--- config.mk ---
export PLATFORM = ihp-sg13g2
export DESIGN_NAME = usb_tx_sequencer
export DESIGN_NICKNAME = d
export VERILOG_FILES = /design/src/rtl/usb_pkg.sv /design/src/rtl/usb_stuff_ctr.sv /design/src/rtl/usb_tx_sequencer.sv
export SDC_FILE = /design/constraint.sdc
export NUM_CORES = 1
export LEC_CHECK = 0
export BUFFER_PORTS_ARGS = -buffer_cell sg13g2_buf_2
export CAP_MARGIN = 20
export CORE_MARGIN = 24
export CORE_UTILIZATION = 54
export DETAILED_ROUTE_END_ITERATION = 10
export PLACE_DENSITY_LB_ADDON = 0.1
export SLEW_MARGIN = 20
export SYNTH_ARGS = -nofsm -noshare
export SYNTH_HDL_FRONTEND = slang
export SYNTH_SLANG_ARGS = --single-unit
--- constraint.sdc ---
create_clock -name i_clk -period 1.3 [get_ports i_clk]
set_input_delay 0.195 -clock i_clk [delete_from_list [all_inputs] [get_ports i_clk]]
set_output_delay 0.195 -clock i_clk [all_outputs]
set_load 0.02 [all_outputs]
--- src/rtl/usb_pkg.sv ---
// rtl/usb_pkg.sv - shared sizes, packet types and FSM encodings for the USB TX sequencer
package usb_pkg;

  localparam int SYNC_BITS   = 8;
  localparam int TOK_BITS    = 24;
  localparam int DATA_BITS   = 88;
  localparam int HS_BITS     = 8;
  localparam int STUFF_LIM   = 6;
  localparam int EOP_SE0_CYC = 2;

  typedef enum logic [1:0] {
    PT_NONE   = 2'b00,
    PT_TOKEN  = 2'b01,
    PT_DATA   = 2'b10,
    PT_HSHAKE = 2'b11
  } pkt_type_t;

  typedef logic [2:0] tx_state_t;

  localparam tx_state_t ST_IDLE    = 3'd0;
  localparam tx_state_t ST_SYNC    = 3'd1;
  localparam tx_state_t ST_PAYLOAD = 3'd2;
  localparam tx_state_t ST_STUFF   = 3'd3;
  localparam tx_state_t ST_EOP_SE0 = 3'd4;
  localparam tx_state_t ST_EOP_J   = 3'd5;

  function automatic logic [6:0] payload_len_m1(input pkt_type_t t);
    case (t)
      PT_TOKEN: return 7'(TOK_BITS - 1);
      PT_DATA:  return 7'(DATA_BITS - 1);
      default:  return 7'(HS_BITS - 1);
    endcase
  endfunction

endpackage

--- src/rtl/usb_stuff_ctr.sv ---
// rtl/usb_stuff_ctr.sv - run-of-ones counter that requests a stuffed 0
// o_stuff_req flags the bit that completes a run of STUFF_LIM ones.
module usb_stuff_ctr
  import usb_pkg::*;
(
  input  logic i_clk,
  input  logic i_rst,
  input  logic i_bit,
  input  logic i_bit_en,
  input  logic i_clr,
  output logic o_stuff_req
);

  logic [2:0] r_ones;

  assign o_stuff_req = i_bit_en & i_bit & (r_ones == 3'(STUFF_LIM - 1));

  always_ff @(posedge i_clk) begin
    if (i_rst || i_clr) begin
      r_ones <= 3'd0;
    end else if (i_bit_en) begin
      r_ones <= i_bit ? r_ones + 3'd1 : 3'd0;
    end
  end

endmodule

--- src/rtl/usb_tx_sequencer.sv ---
// rtl/usb_tx_sequencer.sv - SYNC / stuffed payload / EOP sequencer ahead of the NRZI encoder
// r_state names what the next registered output cycle will carry.
module usb_tx_sequencer
  import usb_pkg::*;
(
  input  logic       i_clk,
  input  logic       i_rst,
  input  logic       i_pkt_start,
  input  logic [1:0] i_pkt_type,
  output logic       o_pkt_busy,
  input  logic       i_bit_in,
  input  logic       i_bit_valid,
  output logic       o_bit_ready,
  output logic       o_tx_bit,
  output logic [1:0] o_tx_type,
  output logic       o_tx_nrzi_en,
  output logic       o_tx_se0,
  output logic       o_pkt_done,
  output logic       o_pkt_err
);

  tx_state_t r_state, w_state;
  logic [6:0] r_cnt, w_cnt, r_len_m1, w_len_m1;
  pkt_type_t r_type, w_type;
  logic r_last, w_last;
  logic r_tx_bit, w_tx_bit, r_nrzi, w_nrzi, r_se0, w_se0;
  logic r_busy, w_busy, r_done, w_done, r_err, w_err;
  logic [1:0] r_tx_type, w_tx_type;
  logic w_ones_bit, w_ones_en, w_ones_clr, w_stuff_req;

  usb_stuff_ctr u_stuff (
    .i_clk      (i_clk),
    .i_rst      (i_rst),
    .i_bit      (w_ones_bit),
    .i_bit_en   (w_ones_en),
    .i_clr      (w_ones_clr),
    .o_stuff_req(w_stuff_req)
  );

  always_comb begin
    w_state    = r_state;
    w_cnt      = r_cnt;
    w_len_m1   = r_len_m1;
    w_type     = r_type;
    w_last     = r_last;
    w_tx_bit   = 1'b1;
    w_tx_type  = PT_NONE;
    w_nrzi     = 1'b0;
    w_se0      = 1'b0;
    w_busy     = 1'b1;
    w_done     = 1'b0;
    w_err      = 1'b0;
    w_ones_bit = 1'b0;
    w_ones_en  = 1'b0;
    w_ones_clr = 1'b0;
    case (r_state)
      ST_IDLE: begin
        w_busy = 1'b0;
        if (i_pkt_start && (i_pkt_type != PT_NONE)) begin
          w_type    = pkt_type_t'(i_pkt_type);
          w_len_m1  = payload_len_m1(pkt_type_t'(i_pkt_type));
          w_cnt     = 7'd1;
          w_last    = 1'b0;
          w_state   = ST_SYNC;
          w_tx_bit  = 1'b0;
          w_tx_type = i_pkt_type;
          w_nrzi    = 1'b1;
          w_busy    = 1'b1;
          w_ones_en = 1'b1;
        end
      end
      ST_SYNC: begin
        w_tx_bit   = (r_cnt == 7'(SYNC_BITS - 1));
        w_tx_type  = r_type;
        w_nrzi     = 1'b1;
        w_ones_en  = 1'b1;
        w_ones_bit = w_tx_bit;
        if (r_cnt == 7'(SYNC_BITS - 1)) begin
          w_cnt   = 7'd0;
          w_state = ST_PAYLOAD;
        end else begin
          w_cnt = r_cnt + 7'd1;
        end
      end
      ST_PAYLOAD: begin
        if (i_bit_valid) begin
          w_tx_bit   = i_bit_in;
          w_tx_type  = r_type;
          w_nrzi     = 1'b1;
          w_ones_en  = 1'b1;
          w_ones_bit = i_bit_in;
          if (r_cnt == r_len_m1) begin
            w_last  = 1'b1;
            w_cnt   = 7'd0;
            w_state = w_stuff_req ? ST_STUFF : ST_EOP_SE0;
          end else begin
            w_cnt   = r_cnt + 7'd1;
            w_state = w_stuff_req ? ST_STUFF : ST_PAYLOAD;
          end
        end else begin
          // Underrun: the first SE0 goes out right away, so one fewer remains.
          w_tx_bit = 1'b0;
          w_se0    = 1'b1;
          w_err    = 1'b1;
          w_cnt    = 7'd1;
          w_state  = ST_EOP_SE0;
        end
      end
      ST_STUFF: begin
        w_tx_bit   = 1'b0;
        w_tx_type  = r_type;
        w_nrzi     = 1'b1;
        w_ones_clr = 1'b1;
        w_state    = r_last ? ST_EOP_SE0 : ST_PAYLOAD;
      end
      ST_EOP_SE0: begin
        w_tx_bit = 1'b0;
        w_se0    = 1'b1;
        if (r_cnt == 7'(EOP_SE0_CYC - 1)) begin
          w_cnt   = 7'd0;
          w_state = ST_EOP_J;
        end else begin
          w_cnt = r_cnt + 7'd1;
        end
      end
      ST_EOP_J: begin
        w_done  = 1'b1;
        w_state = ST_IDLE;
      end
      default: begin
        w_busy  = 1'b0;
        w_state = ST_IDLE;
      end
    endcase
  end

  always_ff @(posedge i_clk) begin
    if (i_rst) begin
      r_state   <= ST_IDLE;
      r_cnt     <= 7'd0;
      r_len_m1  <= 7'd0;
      r_type    <= PT_NONE;
      r_last    <= 1'b0;
      r_tx_bit  <= 1'b1;
      r_tx_type <= 2'b00;
      r_nrzi    <= 1'b0;
      r_se0     <= 1'b0;
      r_busy    <= 1'b0;
      r_done    <= 1'b0;
      r_err     <= 1'b0;
    end else begin
      r_state   <= w_state;
      r_cnt     <= w_cnt;
      r_len_m1  <= w_len_m1;
      r_type    <= w_type;
      r_last    <= w_last;
      r_tx_bit  <= w_tx_bit;
      r_tx_type <= w_tx_type;
      r_nrzi    <= w_nrzi;
      r_se0     <= w_se0;
      r_busy    <= w_busy;
      r_done    <= w_done;
      r_err     <= w_err;
    end
  end

  assign o_bit_ready  = (r_state == ST_PAYLOAD);
  assign o_tx_bit     = r_tx_bit;
  assign o_tx_type    = r_tx_type;
  assign o_tx_nrzi_en = r_nrzi;
  assign o_tx_se0     = r_se0;
  assign o_pkt_busy   = r_busy;
  assign o_pkt_done   = r_done;
  assign o_pkt_err    = r_err;

endmodule

==> results of run 1 <==
worst max-delay path by stage:
stage,to,slack [ps],cells after the start
final,r_cnt[2],120,7
after global routing,r_cnt[6],8,6
after CTS,o_bit_ready,60,5
after detailed placement,r_cnt[3],140,6
after global placement,r_cnt[3],130,6
after floorplan,u_stuff.r_ones[2],320,6
sequential cells by signal, indices dropped and copies added (netlist names), 2 cells and up:
register,count
o_tx_type,2
r_cnt,7
r_len_m1,3
r_state,3
r_type,2
u_stuff.r_ones,3
area by class of cell:
cell class	count	area, sq um	share of cell area
clock buffer	5	72.58	0.02203
clock inverter	1	5.443	0.001652
inverter	13	70.76	0.02148
multi-input combinational	139	1372	0.4163
sequential	27	1323	0.4014
tie	27	196.0	0.05947
timing repair buffer	31	255.8	0.07764
cell usage in the layout, fill, tap and decap left out:
| cell type | count |
|---|---|
| and3_1 | 3 |
| or3_1 | 1 |
| and2_1 | 10 |
| nor4_2 | 2 |
| o21ai_1 | 14 |
| a22oi_1 | 3 |
| and3_2 | 1 |
| xnor2_1 | 4 |
| a221oi_1 | 4 |
| xor2_1 | 5 |
| or4_1 | 1 |
| dfrbpq_1 | 27 |
| nand4_1 | 3 |
| nor2b_1 | 6 |
| or2_1 | 4 |
| inv_1 | 14 |
| a21o_1 | 2 |
| buf_4 | 5 |
| tiehi | 27 |
| nor4_1 | 5 |
| buf_2 | 17 |
| buf_1 | 14 |
| nand3_1 | 4 |
| nand2b_1 | 3 |
| nor2_1 | 16 |
| a21oi_1 | 15 |
| nand3b_1 | 2 |
| nand2_1 | 17 |
| a21oi_2 | 1 |
| nor3_1 | 11 |
| nor2b_2 | 1 |
| nor3_2 | 1 |
power by group:
group | internal (mW) | total [mW] | switching, mW
clock network | 0.145 | 0.315 | 0.170
logic | 0.289 | 0.743 | 0.454
registers | 1.31 | 1.38 | 0.0727
cells by family after synthesis:
| logic type | Yosys count | share of synthesized area |
|---|---|---|
| flops | 27 | 0.4614 |
| other cells | 1 | 0.002532 |
| buf+inv | 21 | 0.05760 |
| xor+xnor | 9 | 0.04557 |
| simple gates | 91 | 0.2956 |
| compound gates | 39 | 0.1373 |
through the flow:
| step | cells | hold WS (ps) | setup slack (ps) | utilization | power, mW |
|---|---|---|---|---|---|
| after floorplan | 214 | 253.7 | 315.2 | - | 1.944 |
| after global placement | 233 | 293.1 | 127.3 | 0.6461 | 2.110 |
| after detailed placement | 233 | 296.2 | 138.0 | 0.6461 | 2.121 |
| after CTS | 239 | 145.3 | 60.04 | 0.6619 | 2.435 |
| after global routing | 243 | 151.4 | 8.454 | 0.6681 | 2.578 |
| final | 243 | 152.3 | 117.8 | 0.6681 | 2.441 |
worst max-delay path, stage by stage (launching register included):
cell      delay, ps
dfrbpq_1        240
buf_1           160
nand2_1          70
o21ai_1         180
buf_1           120
nor3_1          100
xnor2_1         110
and2_1          100
layer usage:
| layer | routed length (um) | up-vias | global-route usage |
|---|---|---|---|
| Metal5 | 0 | - | 0 |
| Metal4 | 232 | 0 | 0 |
| Metal3 | 2062 | 52 | 0.07496 |
| Metal2 | 2670 | 615 | 0.1319 |
| Metal1 | - | 753 | - |
what timing repair did:
| action | CTS | global route |
|---|---|---|
| gates resized for setup | 0 | 0 |
| endpoints found under the setup margin | 0 | 2 |
| setup buffers | 0 | 4 |
==> run metrics, run 1 <==
fmax 0.8459 GHz; Layout fillers 259; Tmin final 1182 ps; Design Area, Final 0.003295 sq mm; Peak VDD IR 6888 uV; CTS tree done; leakage power 114.7 nW; Layout Nets 251; Slew Limit Fails 0; Root Driver buf_4; Avg Cell Area, Syn 15.25 sq um; Site Rows 18; Starting Density 0.5813; reg2reg setup slack 120 ps; die area 0.01461 sq mm; top cell type's share of synthesized area 0.4614; drt total wl 4966 um; Vias 1420; worst r2r path cells 7; antenna cell count 0; clock-pin slew on the worst setup and hold paths 50 ps; gp weighted congestion 0.5120; num tapcells 0; Clock Sinks 27; final setup vio count 0; worst hold path type primary input to flop; crit path from r_state[2]; Post-DP Area 0.003186 sq mm; I/O Pins 16; Slew @ Worst Pin 347.0 ps; initial DRC count 118; Max-slew headroom 0.8616; Worst EP arrival 1270 ps; endpoints failing hold 0; largest net degree at the start of global routing 9; number of routed nets with antenna violations 0; vias in the first global route 1410; crit-path max FO 7; Core Region 0.004932 sq mm; first-pass GRT wire length 8265 um; post-detail-place hpwl 4082 um; Max Cap Viol 0; Hold Path Sink r_cnt[1]; GRT Overall Usage 0.05000; clk buf depth 2; most instantiated library cell after synthesis dfrbpq_1; first-pass iteration count of the detailed router 4; Hold Path Depth 2; Vert. Die Dim 120.9 um; top_reg_cell synth dfrbpq_1; pwr dens 740.9 mW/mm^2; drc violations 0; Synth area leaders dfrbpq_1, a21oi_1, o21ai_1; post-synthesis sequential area ratio 0.4614; Crit Path Class flop to flop; status completed; Cell Area, Synth 0.002867 sq mm; Port Buffers 15; Required @ worst endpoint 1390 ps; Layout Skew 8.654 ps; Final Cycle Share 0.9094; Synth Register Bits 27; drt wl/cell 20.44 um; min-delay src i_rst; initial antenna violation count 0; Setup crit end kind flop; Critical Path Start Type flop; vias per cell 5.844; Mapped Cells 188; FF-to-FF Start r_state[2]; CTS buffer count 5; H-tree depth 2; total grt overflow 0; TNS Setup 0 ps; hold_buf cts 0; Clock Latency Late Sink 200 ps; max-fanout violation count 0; synth unique cells 32; share of cells above drive strength 1 0.1152; Ys Warns 1; die span in x 120.9 um; Commonest cells post-synth dfrbpq_1, nand2_1, nor2_1; Reg-to-Reg End r_cnt[2]; RSZ-0062 raised after global routing false; area leader, netlist dfrbpq_1; P&R area growth vs syn 14.94%
No activity file was read; power rests on OpenSTA's default activity.
==> run 2: changes to the inputs <==
--- a/config.mk
+++ b/config.mk
@@ -11,7 +11,7 @@
 export CORE_UTILIZATION = 54
 export DETAILED_ROUTE_END_ITERATION = 10
 export PLACE_DENSITY_LB_ADDON = 0.1
-export SLEW_MARGIN = 20
+export SLEW_MARGIN = 10
 export SYNTH_ARGS = -nofsm -noshare
 export SYNTH_HDL_FRONTEND = slang
 export SYNTH_SLANG_ARGS = --single-unit
==> constraint.sdc (replaced) <==
create_clock -name i_clk -period 1.3 [get_ports i_clk]
set_input_delay 0.26 -clock i_clk [delete_from_list [all_inputs] [get_ports i_clk]]
set_output_delay 0.26 -clock i_clk [all_outputs]
set_load 0.02 [all_outputs]
==> run 2 against run 1 <==
  * Total power about the same
  * Worst hold slack better by 70 ps
  * Via count up 0.92%
  * Clock power down 2%
  * Count of clock-buffer cells in the layout unchanged
  * Worst setup slack worse by 30 ps
  * Sequential cell count unchanged
  * Die area unchanged
  * Critical path depth down 2
  * Clock skew down 2.9 ps
  * Critical path type is now flop to output port
  * Critical endpoint is now o_bit_ready
==> run metrics, run 2 (synthesis results as in run 1) <==
Vias 1433; Tmin final 1212 ps; slowest stage delay, CP 230 ps; Root Driver buf_4; Required @ worst endpoint 1040 ps; Critical Path Start Type flop; Multi-input gate area 0.001372 sq mm; switching power 0.6880 mW; CTS buffer count 5; Clock Latency Late Sink 200 ps; largest net degree at the start of global routing 9; I/O Pins 16; Worst path slowest cell dfrbpq_2; Starting Density 0.5813; Port Buffers 15; Top reg by flops r_cnt; Slew Limit Fails 0; TNS Setup 0 ps; Max Cap Viol 0; antenna cell count 0; gp weighted congestion 0.5261; pwr dens 739.7 mW/mm^2; initial DRC count 65; critical path cell sequence buf_1, nor2b_2, nand2_1, inv_1, buf_2; status completed; Layout Skew 5.705 ps; commonest non-fill, non-tap cells in the layout tiehi, dfrbpq_1, buf_2, nand2_1, nor2_1; vias per cell 5.897; Vert. Die Dim 120.9 um; combinational share of power 0.308; Seq. cell area 0.001326 sq mm; total grt overflow 0; cell internal pwr 1.753 mW; CTS tree done; share of cells above drive strength 1 0.1276; first-pass GRT wire length 7992 um; Crit Path Class flop to output port; fmax 0.8249 GHz; P&R area growth vs syn 15.13%; worst hold path type primary input to flop; max reg flops 7; max-fanout violation count 0; number of routed nets with antenna violations 0; Clock Sinks 27; GRT Overall Usage 0.04851; crit-path max FO 7; Peak VDD IR 3691 uV; Layout fillers 271; post-detail-place hpwl 4057 um; Worst EP arrival 950 ps; vias in the first global route 1372; final setup vio count 0; Slew @ Worst Pin 217.0 ps; Site Rows 18; endpoints failing hold 0; RSZ-0062 raised after global routing false; clock group share of total power 0.127; Sequential Power Share 0.565; Pwr Total 2.441 mW; Max-slew headroom 0.9135; Layout Nets 251; leakage power 112.1 nW; num tapcells 0; die span in x 120.9 um; drt total wl 4925 um; drc violations 0; first-pass iteration count of the detailed router 4; clk buf depth 2; die area 0.01461 sq mm; Setup crit end kind output port; commonest non-fill, non-tap cell in the layout tiehi; Core Region 0.004932 sq mm; drt wl/cell 20.27 um; Sw Ratio 0.2818; Final Cycle Share 0.9325; initial antenna violation count 0; H-tree depth 2; clock-pin slew on the worst setup and hold paths 50 ps
## run 2: metrics by stage
| step | instance area (sq um) | hold slack [ps] | setup WS, ps | std cells | utilization |
|---|---|---|---|---|---|
| 6_report | 3300 | 222.8 | 87.72 | 243 | 0.6692 |
| 5_1_grt | 3300 | 211.9 | 9.620 | 243 | 0.6692 |
| 4_1_cts | 3290 | 218.2 | 67.01 | 242 | 0.6670 |
| 3_5_place_dp | 3202 | 300.5 | 96.10 | 235 | 0.6494 |
| 3_3_place_gp | 3202 | 295.5 | 114.2 | 235 | 0.6494 |
| 2_1_floorplan | 3055 | 278.2 | 279.2 | 214 | - |
## run 2: layout make-up
cell class / count / area share
Multi-Input combinational cell: 139 / 0.4156
Tie cell: 27 / 0.05937
Sequential cell: 27 / 0.4019
Inverter: 13 / 0.02144
Clock inverter: 1 / 0.001649
Timing Repair Buffer: 31 / 0.07807
Clock buffer: 5 / 0.02199
## run 2: what timing repair did
| item | CTS | global route |
|---|---|---|
| gates cloned | 0 | 0 |
| hold buffers | 0 | 0 |
| pin swaps | 0 | 1 |
| gates resized for setup | 1 | 1 |
| hold endpoints to repair | 0 | 0 |
| setup endpoints to repair | 1 | 2 |
| setup buffers | 1 | 1 |
## run 2: routing by layer
layer	wire [um]	track usage
Metal4	175	0
Metal3	2080	0.07146
Metal2	2669	0.1296
Metal5	0	0
## run 2: power groups by stage
stage | Sequential (mW) | Combinational, mW | Clock, mW
final | 1.38 | 0.752 | 0.309
after CTS | 1.38 | 0.746 | 0.323
after detailed placement | 1.39 | 0.739 | 0
after global routing | 1.39 | 0.839 | 0.354
after floorplan | 1.40 | 0.539 | 0
after global placement | 1.39 | 0.729 | 0
## run 2: worst paths after layout
path                            startpoint          end  slack, ps  depth (start not counted)
worst max-delay path            r_state[1]  o_bit_ready         90                          5
worst min-delay path                 i_rst     r_cnt[1]        220                          2
worst max register to register  r_state[1]   r_state[0]        130                          7
worst min register to register   r_type[0]    r_type[0]        310                          2
## run 2: worst max-delay path: cells and delay by family (launching register included)
family	cells	cell delay (ps)
DFF	1	230
and+or+nand+nor	2	240
buffers and inverters	3	290
==> run 3: changes to the inputs <==
--- a/config.mk
+++ b/config.mk
@@ -7,8 +7,10 @@
 export LEC_CHECK = 0
 export BUFFER_PORTS_ARGS = -buffer_cell sg13g2_buf_2
 export CAP_MARGIN = 20
+export CELL_PAD_IN_SITES_DETAIL_PLACEMENT = 0
+export CELL_PAD_IN_SITES_GLOBAL_PLACEMENT = 1
 export CORE_MARGIN = 24
-export CORE_UTILIZATION = 54
+export CORE_UTILIZATION = 47
 export DETAILED_ROUTE_END_ITERATION = 10
 export PLACE_DENSITY_LB_ADDON = 0.1
 export SLEW_MARGIN = 10
==> run 3 against run 2 <==
  * Via count up 0.77%
  * Sequential share of layout area down 0.41 points
  * Cell area is 0.88% higher
  * Worst hold slack got worse by 0.70 ps
  * Critical path depth unchanged
  * Sequential cell count did not move
  * Non-clock buffer count increased by 2
  * Global-route usage down 0.28 points
  * Fmax grew 1.0%
  * Worst setup slack improved by 12 ps
  * Cell count up 0.82%
  * Combinational power increased by 2.8%
==> run metrics, run 3 (synthesis results as in run 1) <==
status completed; Vias 1444; critical path cell sequence buf_8, nor2b_2, nand2_2, inv_1, buf_2; Top reg by flops r_cnt; pwr dens 736.8 mW/mm^2; Required @ worst endpoint 1040 ps; Clock Sinks 27; Worst path slowest cell dfrbpq_2; Layout Skew 3.525 ps; GRT Overall Usage 0.04568; gp weighted congestion 0.5093; vias per cell 5.894; final setup vio count 0; Tmin final 1200 ps; Layout fillers 346; crit-path max FO 8; Site Rows 20; Root Driver buf_4; CP delay by family, top buffers and inverters; CTS tree done; Slew Limit Fails 0; Clock Latency Late Sink 200 ps; Final Cycle Share 0.9230; Max-slew headroom 0.9212; initial antenna violation count 0; share of cells above drive strength 1 0.1224; Port Buffers 15; antenna cell count 0; initial DRC count 85; commonest non-fill, non-tap cell in the layout tiehi; fmax 0.8334 GHz; die area 0.01590 sq mm; max reg flops 7; endpoints failing hold 0; Vert. Die Dim 126.1 um; Slew @ Worst Pin 197.7 ps; Min Hold Slack 222.1 ps; Setup WS pre-CTS 136.2 ps; Crit Path Class flop to output port; FF-to-FF Start r_state[0]; num tapcells 0; P&R area growth vs syn 16.14%; H-tree depth 2; largest net degree at the start of global routing 9; Critical Path Start Type flop; vias in the first global route 1434; max-fanout violation count 0; CTS buffer count 5; min-delay src i_bit_valid; leakage power 170.2 nW; drt wl/cell 20.62 um; post-detail-place hpwl 4054 um; slowest stage delay, CP 220 ps; die span in x 126.1 um; Buf+Inv Stages, Crit Path 3; Peak VDD IR 5467 uV; clock-pin slew on the worst setup and hold paths 50 ps; crit path from r_state[1]; Worst EP arrival 940 ps; first-pass GRT wire length 8258 um; worst hold path type primary input to flop; Max Cap Viol 0; Finished Core Util 0.5664; commonest non-fill, non-tap cells in the layout tiehi, dfrbpq_1; drc violations 0; clk buf depth 2; number of routed nets with antenna violations 0; Core Region 0.005879 sq mm; I/O Pins 16; Starting Density 0.4877; final worst setup slack 100.1 ps; first-pass iteration count of the detailed router 4; total grt overflow 0; Layout Nets 253; Setup crit end kind output port; RSZ-0062 raised after global routing false; drt total wl 5053 um; TNS Setup 0 ps
[run 3: cell types whose count changed in the layout (fill, tap and decap cells not counted), sizes merged]
| cell | delta |
|---|---|
| buf | +2 |
[run 3: final timing paths]
kind	endpoint	cells after the start	slack [ps]
max	o_bit_ready	5	100
min	o_pkt_err	2	220
max reg2reg	u_stuff.r_ones[2]	6	140
min reg2reg	r_type[1]	2	300
[run 3: worst reg2reg max path, stage by stage, from the launching register on]
cell      delay [ps]
dfrbpq_1         220
buf_1            130
nand3b_1         180
a21oi_1          150
o21ai_1          120
or3_1            150
a21oi_1           80
[run 3: through the flow]
step	instance area, sq um	power [mW]	std cells
after detailed placement	3230	2.138	237
after global routing	3329	2.599	245
after floorplan	3055	1.944	214
after CTS	3308	2.458	243
after global placement	3230	2.140	237
final	3329	2.453	245
[run 3: area by class of cell]
cell class / instances / area (sq um) / share of cell area
clock buffers: 5 / 72.58 / 0.02180
clock inverters: 1 / 5.443 / 0.001635
inverters: 13 / 70.76 / 0.02125
multi-input cells: 139 / 1375 / 0.4131
flip-flops and latches: 27 / 1325 / 0.3978
tie cells: 27 / 196.0 / 0.05886
repair buffers: 33 / 284.9 / 0.08556
[run 3: layer usage]
layer,routed length (um),up-vias,global-route usage
Metal5,0,-,0
Metal4,200,0,0
Metal3,2171,45,0.07035
Metal2,2682,641,0.1180
Metal1,-,758,-
[run 3: repair_timing]
item                                    in CTS  in global routing
gates resized for setup                      0                  3
endpoints found under the setup margin       0                  1
hold buffers                                 0                  0
setup buffers                                0                  2
[run 3: power by group]
group          internal, mW  switching (mW)
Clock                 0.145           0.169
Combinational         0.299           0.474
Sequential             1.31          0.0542
Total                  1.76           0.697
